<file path="src/rtl/mem_if_pkg.sv">
`default_nettype none
// ============================================================================
//  Module   : mem_if_pkg
//  Purpose  : Shared types for the memory request interface. The request
//             generator and the memory responder both use this package.
//  Revision : 1.0  initial release
// ============================================================================
package mem_if_pkg;

    // Default bus widths used by the interface and the responder
    localparam int c_addr_w_def = 16;
    localparam int c_data_w_def = 16;

    // Responder lifecycle: clear the store first, then serve requests
    typedef enum logic [0:0] {
        ST_INIT = 1'b0,
        ST_RUN  = 1'b1
    } state_t;

    // One request as seen by generator and responder
    typedef struct packed {
        logic [c_addr_w_def-1:0] addr;
        logic [c_data_w_def-1:0] data;
    } req_t;

endpackage : mem_if_pkg
`default_nettype wire

</file>
<file path="src/rtl/mem_responder_if.sv">
`default_nettype none
// ============================================================================
//  Module   : mem_responder_if
//  Purpose  : Memory request/return bus. The master modport is the request
//             generator side. The slave modport is the responder side.
//  Revision : 1.0  initial release
// ============================================================================
interface mem_responder_if
    import mem_if_pkg::*;
#(
    parameter int ADDR_W = c_addr_w_def,
    parameter int DATA_W = c_data_w_def
) ();

    // Write request channel
    logic [ADDR_W-1:0] wr_address;
    logic              wr_en;
    logic [DATA_W-1:0] wr_data;

    // Write return channel
    logic [ADDR_W-1:0] wr_ret_address;
    logic              wr_ret_ack;

    // Read request channel
    logic [ADDR_W-1:0] rd_address;
    logic              rd_en;

    // Read return channel
    logic [DATA_W-1:0] rd_ret_data;
    logic [ADDR_W-1:0] rd_ret_address;
    logic              rd_ret_ack;

    // Responder ready indication
    logic              init_done;

    modport master (
        output wr_address, wr_en, wr_data, rd_address, rd_en,
        input  wr_ret_address, wr_ret_ack, rd_ret_data, rd_ret_address,
               rd_ret_ack, init_done
    );

    modport slave (
        input  wr_address, wr_en, wr_data, rd_address, rd_en,
        output wr_ret_address, wr_ret_ack, rd_ret_data, rd_ret_address,
               rd_ret_ack, init_done
    );

endinterface : mem_responder_if
`default_nettype wire

</file>
<file path="src/rtl/mem_resp_pipe.sv">
`default_nettype none
// ============================================================================
//  Module   : mem_resp_pipe
//  Purpose  : Fixed-depth valid+payload shift register. The valid bit moves
//             one stage every clock. A payload stage is loaded only when a
//             valid word enters it, so the tail keeps its last delivered
//             payload between pulses.
//  Revision : 1.0  initial release
// ============================================================================
module mem_resp_pipe #(
    parameter int DEPTH = 2,
    parameter int WIDTH = 16
) (
    input  wire logic             clk,
    input  wire logic             rst,
    input  wire logic             valid_i,
    input  wire logic [WIDTH-1:0] data_i,
    output logic                  valid_o,
    output logic [WIDTH-1:0]      data_o
);

    // Stage s reads from index s and drives index s+1. Index 0 is the input.
    logic [DEPTH:0]   w_valid;
    logic [WIDTH-1:0] w_data [DEPTH+1];

    assign w_valid[0] = valid_i;
    assign w_data[0]  = data_i;

    for (genvar s = 0; s < DEPTH; s++) begin : g_stage
        logic             valid_q;
        logic [WIDTH-1:0] data_q;

        // Advance valid every cycle; advance payload only with a valid word
        always_ff @(posedge clk) begin
            if (rst) begin
                valid_q <= 1'b0;
                data_q  <= '0;
            end else begin
                valid_q <= w_valid[s];
                if (w_valid[s]) begin
                    data_q <= w_data[s];
                end
            end
        end

        assign w_valid[s+1] = valid_q;
        assign w_data[s+1]  = data_q;
    end : g_stage

    assign valid_o = w_valid[DEPTH];
    assign data_o  = w_data[DEPTH];

endmodule : mem_resp_pipe
`default_nettype wire

</file>
<file path="src/rtl/mem_responder.sv">
`default_nettype none
// ============================================================================
//  Module   : mem_responder
//  Purpose  : Memory endpoint for the request interface. It accepts one write
//             and one read per cycle into a word-addressed store. It returns
//             in-order write and read acks after WR_LAT and RD_LAT clocks.
//             After reset, the store is cleared once (INIT) and then requests
//             are served (RUN).
//  Options  : MEM_RESP_STATS_EN adds 32-bit wr_count / rd_count ack counters.
//  Revision : 1.0  initial release
// ============================================================================
module mem_responder
    import mem_if_pkg::*;
#(
    parameter int ADDR_W     = c_addr_w_def,
    parameter int DATA_W     = c_data_w_def,
    parameter int DEPTH_LOG2 = 8,
    parameter int RD_LAT     = 4,
    parameter int WR_LAT     = 2
) (
    input  wire logic        clk,
    input  wire logic        rst,
`ifdef MEM_RESP_STATS_EN
    output logic [31:0]      wr_count,
    output logic [31:0]      rd_count,
`endif
    mem_responder_if.slave   bus
);

    localparam int DEPTH = 1 << DEPTH_LOG2;

    // ------------------------------------------------------------------
    // State, clear counter and store
    // ------------------------------------------------------------------
    state_t                  state_q;
    logic [DEPTH_LOG2-1:0]   clear_cnt_q;
    logic [DEPTH_LOG2-1:0]   clear_cnt_d;
    logic                    init_done_q;
    logic [DATA_W-1:0]       mem_q [DEPTH];

    // ------------------------------------------------------------------
    // Request decode
    // ------------------------------------------------------------------
    logic                    w_run;
    logic                    w_wr_accept;
    logic                    w_rd_accept;
    logic [DEPTH_LOG2-1:0]   w_wr_idx;
    logic [DEPTH_LOG2-1:0]   w_rd_idx;
    logic [DATA_W-1:0]       w_rd_data;

    assign clear_cnt_d = clear_cnt_q + 1'b1;

    // Requests seen outside RUN are dropped without a trace
    assign w_run       = (state_q == ST_RUN);
    assign w_wr_accept = w_run & bus.wr_en;
    assign w_rd_accept = w_run & bus.rd_en;

    // Upper address bits alias onto the same store word
    assign w_wr_idx    = bus.wr_address[DEPTH_LOG2-1:0];
    assign w_rd_idx    = bus.rd_address[DEPTH_LOG2-1:0];

    // Write-first: a read of the word being written this cycle sees the new data
    assign w_rd_data   = (w_wr_accept && (w_wr_idx == w_rd_idx)) ? bus.wr_data
                                                                 : mem_q[w_rd_idx];

    // Lifecycle FSM: walk the clear counter across the store, then serve
    always_ff @(posedge clk) begin
        if (rst) begin
            state_q     <= ST_INIT;
            clear_cnt_q <= '0;
            init_done_q <= 1'b0;
        end else begin
            case (state_q)
                ST_INIT: begin
                    clear_cnt_q <= clear_cnt_d;
                    if (clear_cnt_q == {DEPTH_LOG2{1'b1}}) begin
                        state_q     <= ST_RUN;
                        init_done_q <= 1'b1;
                    end
                end
                ST_RUN: begin
                    init_done_q <= 1'b1;
                end
                default: begin
                    state_q     <= ST_INIT;
                    clear_cnt_q <= '0;
                    init_done_q <= 1'b0;
                end
            endcase
        end
    end

    // Store write port: clearing during INIT, accepted writes during RUN
    always_ff @(posedge clk) begin
        if (!rst) begin
            if (state_q == ST_INIT) begin
                mem_q[clear_cnt_q] <= '0;
            end else if (w_wr_accept) begin
                mem_q[w_wr_idx] <= bus.wr_data;
            end
        end
    end

    // ------------------------------------------------------------------
    // Capture stage: sample request and read snapshot at the accepting edge
    // ------------------------------------------------------------------
    logic                       wr_cap_vld_q;
    logic [ADDR_W-1:0]          wr_cap_addr_q;
    logic                       rd_cap_vld_q;
    logic [ADDR_W+DATA_W-1:0]   rd_cap_q;

    // Snapshot both channels; the pipes below add the remaining latency
    always_ff @(posedge clk) begin
        if (rst) begin
            wr_cap_vld_q  <= 1'b0;
            wr_cap_addr_q <= '0;
            rd_cap_vld_q  <= 1'b0;
            rd_cap_q      <= '0;
        end else begin
            wr_cap_vld_q  <= w_wr_accept;
            wr_cap_addr_q <= bus.wr_address;
            rd_cap_vld_q  <= w_rd_accept;
            rd_cap_q      <= {bus.rd_address, w_rd_data};
        end
    end

    // ------------------------------------------------------------------
    // Latency pipes. The capture register is one stage, so each pipe is
    // LAT deep and its tail lands on edge k+LAT.
    // ------------------------------------------------------------------
    logic                       w_wr_ack;
    logic [ADDR_W-1:0]          w_wr_ret_addr;
    logic                       w_rd_ack;
    logic [ADDR_W+DATA_W-1:0]   w_rd_ret;

    mem_resp_pipe #(
        .DEPTH (WR_LAT),
        .WIDTH (ADDR_W)
    ) u_wr_pipe (
        .clk     (clk),
        .rst     (rst),
        .valid_i (wr_cap_vld_q),
        .data_i  (wr_cap_addr_q),
        .valid_o (w_wr_ack),
        .data_o  (w_wr_ret_addr)
    );

    mem_resp_pipe #(
        .DEPTH (RD_LAT),
        .WIDTH (ADDR_W + DATA_W)
    ) u_rd_pipe (
        .clk     (clk),
        .rst     (rst),
        .valid_i (rd_cap_vld_q),
        .data_i  (rd_cap_q),
        .valid_o (w_rd_ack),
        .data_o  (w_rd_ret)
    );

    assign bus.wr_ret_ack     = w_wr_ack;
    assign bus.wr_ret_address = w_wr_ret_addr;
    assign bus.rd_ret_ack     = w_rd_ack;
    assign bus.rd_ret_address = w_rd_ret[ADDR_W+DATA_W-1:DATA_W];
    assign bus.rd_ret_data    = w_rd_ret[DATA_W-1:0];
    assign bus.init_done      = init_done_q;

`ifdef MEM_RESP_STATS_EN
    // ------------------------------------------------------------------
    // Ack counters, free-running modulo 2^32
    // ------------------------------------------------------------------
    logic [31:0] wr_count_q;
    logic [31:0] rd_count_q;

    // Count each ack pulse on both return channels
    always_ff @(posedge clk) begin
        if (rst) begin
            wr_count_q <= '0;
            rd_count_q <= '0;
        end else begin
            if (w_wr_ack) begin
                wr_count_q <= wr_count_q + 32'd1;
            end
            if (w_rd_ack) begin
                rd_count_q <= rd_count_q + 32'd1;
            end
        end
    end

    assign wr_count = wr_count_q;
    assign rd_count = rd_count_q;
`endif

endmodule : mem_responder
`default_nettype wire
</file>
<file path="src/flat_wrapper.sv">
// flat-port wrapper written by rule: the top's interface ports become plain ports
module mem_responder_flat import mem_if_pkg::*;
#(
    parameter int ADDR_W     = c_addr_w_def,
    parameter int DATA_W     = c_data_w_def,
    parameter int DEPTH_LOG2 = 8,
    parameter int RD_LAT     = 4,
    parameter int WR_LAT     = 2
)
  (clk, rst, bus_wr_address, bus_wr_en, bus_wr_data, bus_rd_address, bus_rd_en, bus_wr_ret_address, bus_wr_ret_ack, bus_rd_ret_data, bus_rd_ret_address, bus_rd_ret_ack, bus_init_done);
  mem_responder_if #(.ADDR_W(ADDR_W), .DATA_W(DATA_W)) bus_i ();
  input  wire logic clk;
  input  wire logic rst;
  input wire logic [$bits(bus_i.wr_address)-1:0] bus_wr_address;
  input wire logic [$bits(bus_i.wr_en)-1:0] bus_wr_en;
  input wire logic [$bits(bus_i.wr_data)-1:0] bus_wr_data;
  input wire logic [$bits(bus_i.rd_address)-1:0] bus_rd_address;
  input wire logic [$bits(bus_i.rd_en)-1:0] bus_rd_en;
  output wire logic [$bits(bus_i.wr_ret_address)-1:0] bus_wr_ret_address;
  output wire logic [$bits(bus_i.wr_ret_ack)-1:0] bus_wr_ret_ack;
  output wire logic [$bits(bus_i.rd_ret_data)-1:0] bus_rd_ret_data;
  output wire logic [$bits(bus_i.rd_ret_address)-1:0] bus_rd_ret_address;
  output wire logic [$bits(bus_i.rd_ret_ack)-1:0] bus_rd_ret_ack;
  output wire logic [$bits(bus_i.init_done)-1:0] bus_init_done;
  assign bus_i.wr_address = bus_wr_address;
  assign bus_i.wr_en = bus_wr_en;
  assign bus_i.wr_data = bus_wr_data;
  assign bus_i.rd_address = bus_rd_address;
  assign bus_i.rd_en = bus_rd_en;
  assign bus_wr_ret_address = bus_i.wr_ret_address;
  assign bus_wr_ret_ack = bus_i.wr_ret_ack;
  assign bus_rd_ret_data = bus_i.rd_ret_data;
  assign bus_rd_ret_address = bus_i.rd_ret_address;
  assign bus_rd_ret_ack = bus_i.rd_ret_ack;
  assign bus_init_done = bus_i.init_done;
  mem_responder #(.ADDR_W(ADDR_W), .DATA_W(DATA_W), .DEPTH_LOG2(DEPTH_LOG2), .RD_LAT(RD_LAT), .WR_LAT(WR_LAT)) u_core (.clk(clk), .rst(rst), .bus(bus_i));
endmodule
</file>
<file path="config.mk">
export PLATFORM = ihp-sg13g2
export DESIGN_NAME = mem_responder_flat
export DESIGN_NICKNAME = d
export VERILOG_FILES = /design/src/rtl/mem_if_pkg.sv /design/src/rtl/mem_responder_if.sv /design/src/rtl/mem_resp_pipe.sv /design/src/rtl/mem_responder.sv /design/src/flat_wrapper.sv
export SDC_FILE = /design/constraint.sdc
export NUM_CORES = 2
export LEC_CHECK = 0
export ABC_AREA = 0
export BUFFER_PORTS_ARGS = -buffer_cell sg13g2_buf_2
export CORE_ASPECT_RATIO = 0.7
export CORE_MARGIN = 35
export CORE_UTILIZATION = 35
export CTS_CLUSTER_DIAMETER = 100
export DETAILED_ROUTE_END_ITERATION = 10
export HOLD_SLACK_MARGIN = 0.06
export PLACE_DENSITY = 0.54
export SYNTH_ARGS = -nofsm -noshare
export SYNTH_HDL_FRONTEND = slang
export SYNTH_HIERARCHICAL = 1
export SYNTH_SLANG_ARGS = --single-unit
</file>
<file path="constraint.sdc">
create_clock -name clk -period 3.4 [get_ports clk]
set_input_delay 0.68 -clock clk [delete_from_list [all_inputs] [get_ports clk]]
set_output_delay 0.68 -clock clk [all_outputs]
set_load 0.01 [all_outputs]
</file>
### After elaboration in Yosys (flattened, before gate mapping)

Memories as Yosys holds them, arrays and structs flattened. A register that Yosys moved wholly into a read port is not among the register bits.
Index checks and enable logic that the tools add are counted.
W data, S select, Z words.

* bits in registers: 243
* memory bits (writable): 4096
* input port bits: 52
* output and inout bits: 51
* word-level logic and storage cells: 49
* memories kept: 1

* add/sub/neg operators: 1
* eq/ne operators: 4
* multiplexer cells: 16
* bitwise operators: 4
* reduce and logical (&&, ||, !) cells: 2

Memories
* u_core.mem_q: words 256, bits a word 16, read ports 1, clocked after Yosys merged registers in 1, write ports 1, line mem_responder.sv:39 `logic [DATA_W-1:0] mem_q [DEPTH];`

Operators by type and width (count)
* $mux W16: 3
* $eq A8 B8 Y1: 2
* $reduce_or A16 Y1: 1
* $mux W1: 11
* $add A8 B1 Y8 const B: 1
* $eq A8 B8 Y1 const B: 1
* $mux W8: 1
* $and A1 B1 Y1: 3
* $ne A2 B1 Y1 const B: 1
* $pmux W1 S2: 1
* $logic_and A1 B1 Y1: 1
* $not A1 Y1: 1

### Depth between registers and ports, before layout

* depth in word-level cells: 7
* depth in mapped cells: 17
* gate-level depth less buffers: 8

### Modules after synthesis

Netlist, hierarchy kept.

Modules (own cells, without submodules)
* mem_responder: times used 1, cells each 12910, area an instance 362630.7 sq um, seq. area each 204430.3 sq um
* mem_resp_pipe (u_core.u_rd_pipe): times used 1, cells each 564, area an instance 11412.6 sq um, seq. area each 6466.5 sq um
* mem_resp_pipe (u_core.u_wr_pipe): times used 1, cells each 143, area an instance 2819.6 sq um, seq. area each 1665.6 sq um

### Worst setup path after synthesis

Ideal clock, no wire load.

* path type: input -> register
* start point: input port rst
* end point: memory u_core/mem_q[128][10] (netlist name)
* library setup time: 0.122 ns
* arrival time: 2.081 ns
* required time: 3.278 ns
* setup slack: 1.197 ns
* stages: 17
* buffers on the path: 9
* cells stage by stage: buf_8 > nor2b_2 > nand2_2 > buf_8 > inv_8 > buf_16 > mux2_2 > buf_8 > nor2b_2 > buf_8 > nand2_2 > buf_8 > buf_16 > nor2_1 > buf_8 > buf_8 > mux2_1

* cells in the longest elaborated chain, start to end: 4

Ends and longest elaborated chain
* start: declaration: line flat_wrapper.sv:13 `input wire logic rst;`
* $mux W1: line mem_responder.sv:95 `if (!rst) begin`
* $mux W1 (not written as such): line mem_responder.sv:99 `mem_q[w_wr_idx] <= bus.wr_data;`
* $reduce_or A16 Y1 (no source line)
* $mux W16 (no source line) (tied with other cells)
* end: declaration: line mem_responder.sv:39

Parallel ways exist; a longest one is shown, timed or not.

==> key figures <==
Run status
  • Status: finished, violations left
  • Failing checks: fanout limit

Yosys
  • #FFs+latches synth: 4339
  • Post-synthesis xor/xnor area fraction: 0.0578%
  • Mapped cell area: 377000 µm²
  • Share of the synthesized area in compound gates (AO/OA/AOI/OAI): 2.51%
  • Top_reg_cell synth: dfrbpq_1
  • Combinational family with the most area after synthesis: multiplexers
  • Netlist cell types: 40
  • Register area share after synthesis: 56.4%
  • Synth Area per Inst: 27.7 µm²
  • Yosys warns: 38
  • Synth Instances: 13600
  • Post-synthesis simple-gate area fraction: 3.57%
  • Mux cell area share after synthesis: 30.3%

Finish
  • Fill count: 60900
  • Footprint of the multi-input gates: 137000 µm²
  • Share of post-route cells with drive strength above 1: approximately an eighth
  • Final core occ: 41.7%
  • Register Area: 213000 µm²
  • Nets: 19900
  • Area Growth Syn to Fin: 18.1%

Worst setup path
  • RR Startpoint: u_core/state_q$_SDFF_PP0_
  • FF-to-FF End: u_core/mem_q[161][4]$_DFFE_PP_
  • Required @ worst endpoint: a little under 4 ns
  • Critical Path AT: 3.65 ns
  • Worst Setup SP: bus_rd_address[0]
  • Worst Setup End Kind: flip-flop
  • Reg2reg setup slack: 0.36 ns
  • Startpoint Class: input pin
  • Crit-path max FO: 8
  • Worst r2r path cells: 9
  • WS Path Type: in -> reg

Global routing
  • Total track usage: 10.2%
  • Largest net degree at the start of global routing: 17
  • Gr ovfl total: 0
  • First-pass GRT wire length: 1340 mm
  • Initial antenna violation count: 28
  • Vias in the first global route: between 100k and 150k

STA
  • Worst slew margin: 53.9%
  • Worst Skew: 0.0350 ns
  • Worst slew pin tran: 1.15 ns
  • Fin. max-slew vios: 0
  • Tmin final: around 3.2 ns
  • Final Worst Setup Slack: 0.207 ns
  • RSZ-0062 raised after global routing: no
  • Fin crit share: 93.9%
  • Fin. Hold Viols: 0
  • Highest Clock Rate: 313 MHz
  • Hold slack: ~0.29 ns
  • Pins over their fanout limit: 9
  • Final setup viols: 0

Place
  • Pre-CTS setup slack: -0.765 ns
  • DPL Wire Length: between 700 and 800 mm
  • Final GP Congestion: 0.513
  • Port bufs: approximately 100

Route
  • Metal3 wire len: roughly 550 mm
  • DRC: 0
  • Via count: 123000
  • Initial DRT Pass Iterations: 5
  • DRT Metal2 WL: 427 mm
  • Detail Route Antenna Nets: 0
  • WL/cell: 50.2 µm
  • Final wirelength: 1000 mm
  • Vias per inst: 6.17
  • Iter 0 DRT Violations: 6282
  • Metal4 Wirelength: 18.5 mm

CTS
  • CTS buffer count: 741
  • Clk Tree Root Cell: buf_16
  • Setup Buffers After CTS: 0
  • CTS tree: built
  • Reg clk slew, reported paths: approximately 0.03 ns
  • Clock sink count: 4339
  • Clock Latency Late Sink: ~0.61 ns
  • # H-tree levels: 7
  • Bufs on Longest Clock Path: 5

Power
  • Leakage power: 42000 nW
  • Maximum VDD drop: 5.76 mV
  • Tot Pwr: 124 mW
  • PwrDens: 277 nW/µm²

Die
  • Width of the die: around 1.3 mm
  • CORE AREA: 1070000 µm²
  • Die height: approximately 940 µm
  • N_taps: 0
  • DIE AREA: 1230000 µm²
  • Num ports: 103
  • Row cnt: about 230
  • Initial Utilization: 35.3%

Flow run
  • Max_cap viols: 0

Hold path
  • Worst Hold Class: reg -> reg
  • Hold Crit Depth: 2
  • HP Start: u_core/wr_cap_addr_q[5]$_SDFF_PP0_
==> flip-flops by register name, indices dropped and copies added, names as in the netlist, named ones only <==
name,flops
u_core/bus.init_done,1
u_core/clear_cnt_q,8
u_core/mem_q,4096
u_core/rd_cap_q,16
u_core/rd_cap_vld_q,1
u_core/state_q,1
u_core/u_rd_pipe/data_o,32
u_core/u_rd_pipe/g_stage.data_q,96
u_core/u_rd_pipe/g_stage.valid_q,3
u_core/u_rd_pipe/valid_o,1
u_core/u_wr_pipe/data_o,16
u_core/u_wr_pipe/g_stage.data_q,16
u_core/u_wr_pipe/g_stage.valid_q,1
u_core/u_wr_pipe/valid_o,1
u_core/wr_cap_addr_q,16
u_core/wr_cap_vld_q,1
==> Yosys cell counts, drive strengths merged (61+ instances only) <==
cell type  number  area (µm²)
mux4          960       36600
mux2         4275       77600
dfrbpq       4339      213000
buf          1597       26800
or2            61         568
nand3          74         671
nand2b        378        3430
nand2         325        2470
a221oi         80        1160
a21oi         277        3070
o21ai         288        2610
a22oi         211        2290
nor2          402        3460
==> worst max-delay path, stage by stage <==
cell and delay [ns]:
buf_2 0.18, buf_4 0.23, buf_8 0.15, buf_2 0.11
buf_2 0.21, buf_2 0.20, buf_1 0.19, mux4_1 0.33
a22oi_1 0.33, and2_1 0.18, a22oi_1 0.25, a21oi_1 0.45
o21ai_1 0.12
==> timing repair <==
item / 4_1_cts / 5_1_grt
hold endpoints to repair: 43 / 0
hold buffers: 41 / 0
resized for setup: 0 / 1
setup endpoints to repair: 0 / 1
==> logic make-up after synthesis <==
family | after synthesis
AO/OA/AOI/OAI | 883
XOR/XNOR | 15
buffers and inverters | 1623
flip-flops | 4339
multiplexers | 5235
other | 3
AND/OR/NAND/NOR | 1519
==> worst min path at each step <==
| stage | slack [ns] | to |
|---|---|---|
| floorplan | 0.26 | u_core/u_wr_pipe/g_stage[0].data_q[13]$_SDFFE_PP0P_ |
| global placement | 0.28 | u_core/u_rd_pipe/g_stage[0].data_q[29]$_SDFFE_PP0P_ |
| detailed placement | 0.28 | u_core/u_rd_pipe/g_stage[0].data_q[29]$_SDFFE_PP0P_ |
| CTS | 0.08 | u_core/clear_cnt_q[0]$_SDFFE_PP0N_ |
| global route | 0.16 | u_core/clear_cnt_q[0]$_SDFFE_PP0N_ |
| finish | 0.29 | u_core/u_wr_pipe/g_stage[0].data_q[5]$_SDFFE_PP0P_ |
==> where the power goes <==
part	internal [mW]	total, mW	switching (mW)
clock network	33.1	50.2	17.0
registers	69.2	69.3	0.0435
logic	1.72	4.09	2.37
==> per-layer routing <==
| layer | global-route usage, % | up-vias | share of wire [%] |
|---|---|---|---|
| Metal3 | 20.5 | 1967 | 55 |
| Metal4 | 0.185 | 188 | 1.9 |
| Metal2 | 19.4 | 58600 | 43 |
| Metal5 | 0.304 | - | 0.95 |
| Metal1 | - | 62100 | - |
==> placed cells by master, fill, tap and decap left out, types with 25 or more instances in the layout <==
| cell | Yosys | routed |
|---|---|---|
| nand4_1 | 41 | 41 |
| nor3_1 | 59 | 59 |
| nor2_2 | 150 | 150 |
| mux4_1 | 960 | 960 |
| dfrbpq_1 | 4339 | 4339 |
| buf_4 | 234 | 245 |
| inv_1 | 25 | 25 |
| a21o_1 | 27 | 27 |
| nand3_1 | 74 | 74 |
| tiehi | 3 | 4339 |
| a21oi_2 | 102 | 102 |
| a22oi_1 | 211 | 211 |
| buf_8 | 522 | 253 |
| buf_16 | 116 | 794 |
| o21ai_1 | 288 | 288 |
| nand2_2 | 31 | 31 |
| or2_1 | 53 | 53 |
| mux2_1 | 4274 | 4274 |
| nor4_1 | 34 | 33 |
| buf_2 | 336 | 759 |
| dlygate4sd3_1 | 0 | 41 |
| nand2_1 | 294 | 294 |
| and2_1 | 55 | 55 |
| a21oi_1 | 175 | 175 |
| buf_1 | 389 | 1434 |
| nor2_1 | 252 | 252 |
| antennanp | 0 | 40 |
| a221oi_1 | 80 | 80 |
| nor2b_1 | 50 | 50 |
| nand2b_1 | 377 | 377 |
==> layout make-up <==
type / instances / share of cell area, %
clock buffer: 774 / 7.89
clock inverter: 3 / 0.00570
tie: 4339 / 7.07
multi-input combinational: 7652 / 30.8
timing repair buffer: 2752 / 6.38
antenna: 40 / 0.0489
sequential: 4339 / 47.7
inverter: 26 / 0.0346
==> metrics by stage <==
stage | instances | cell area [µm²] | setup TNS (ns)
after floorplan | 18000 | 408000 | 0
after detailed placement | 19100 | 409000 | -5.51
final | 19900 | 445000 | 0
after global routing | 19900 | 445000 | 0
after CTS | 19900 | 445000 | 0
after global placement | 19100 | 409000 | -3.99
Note: power is estimated with default switching activity, not from simulation.
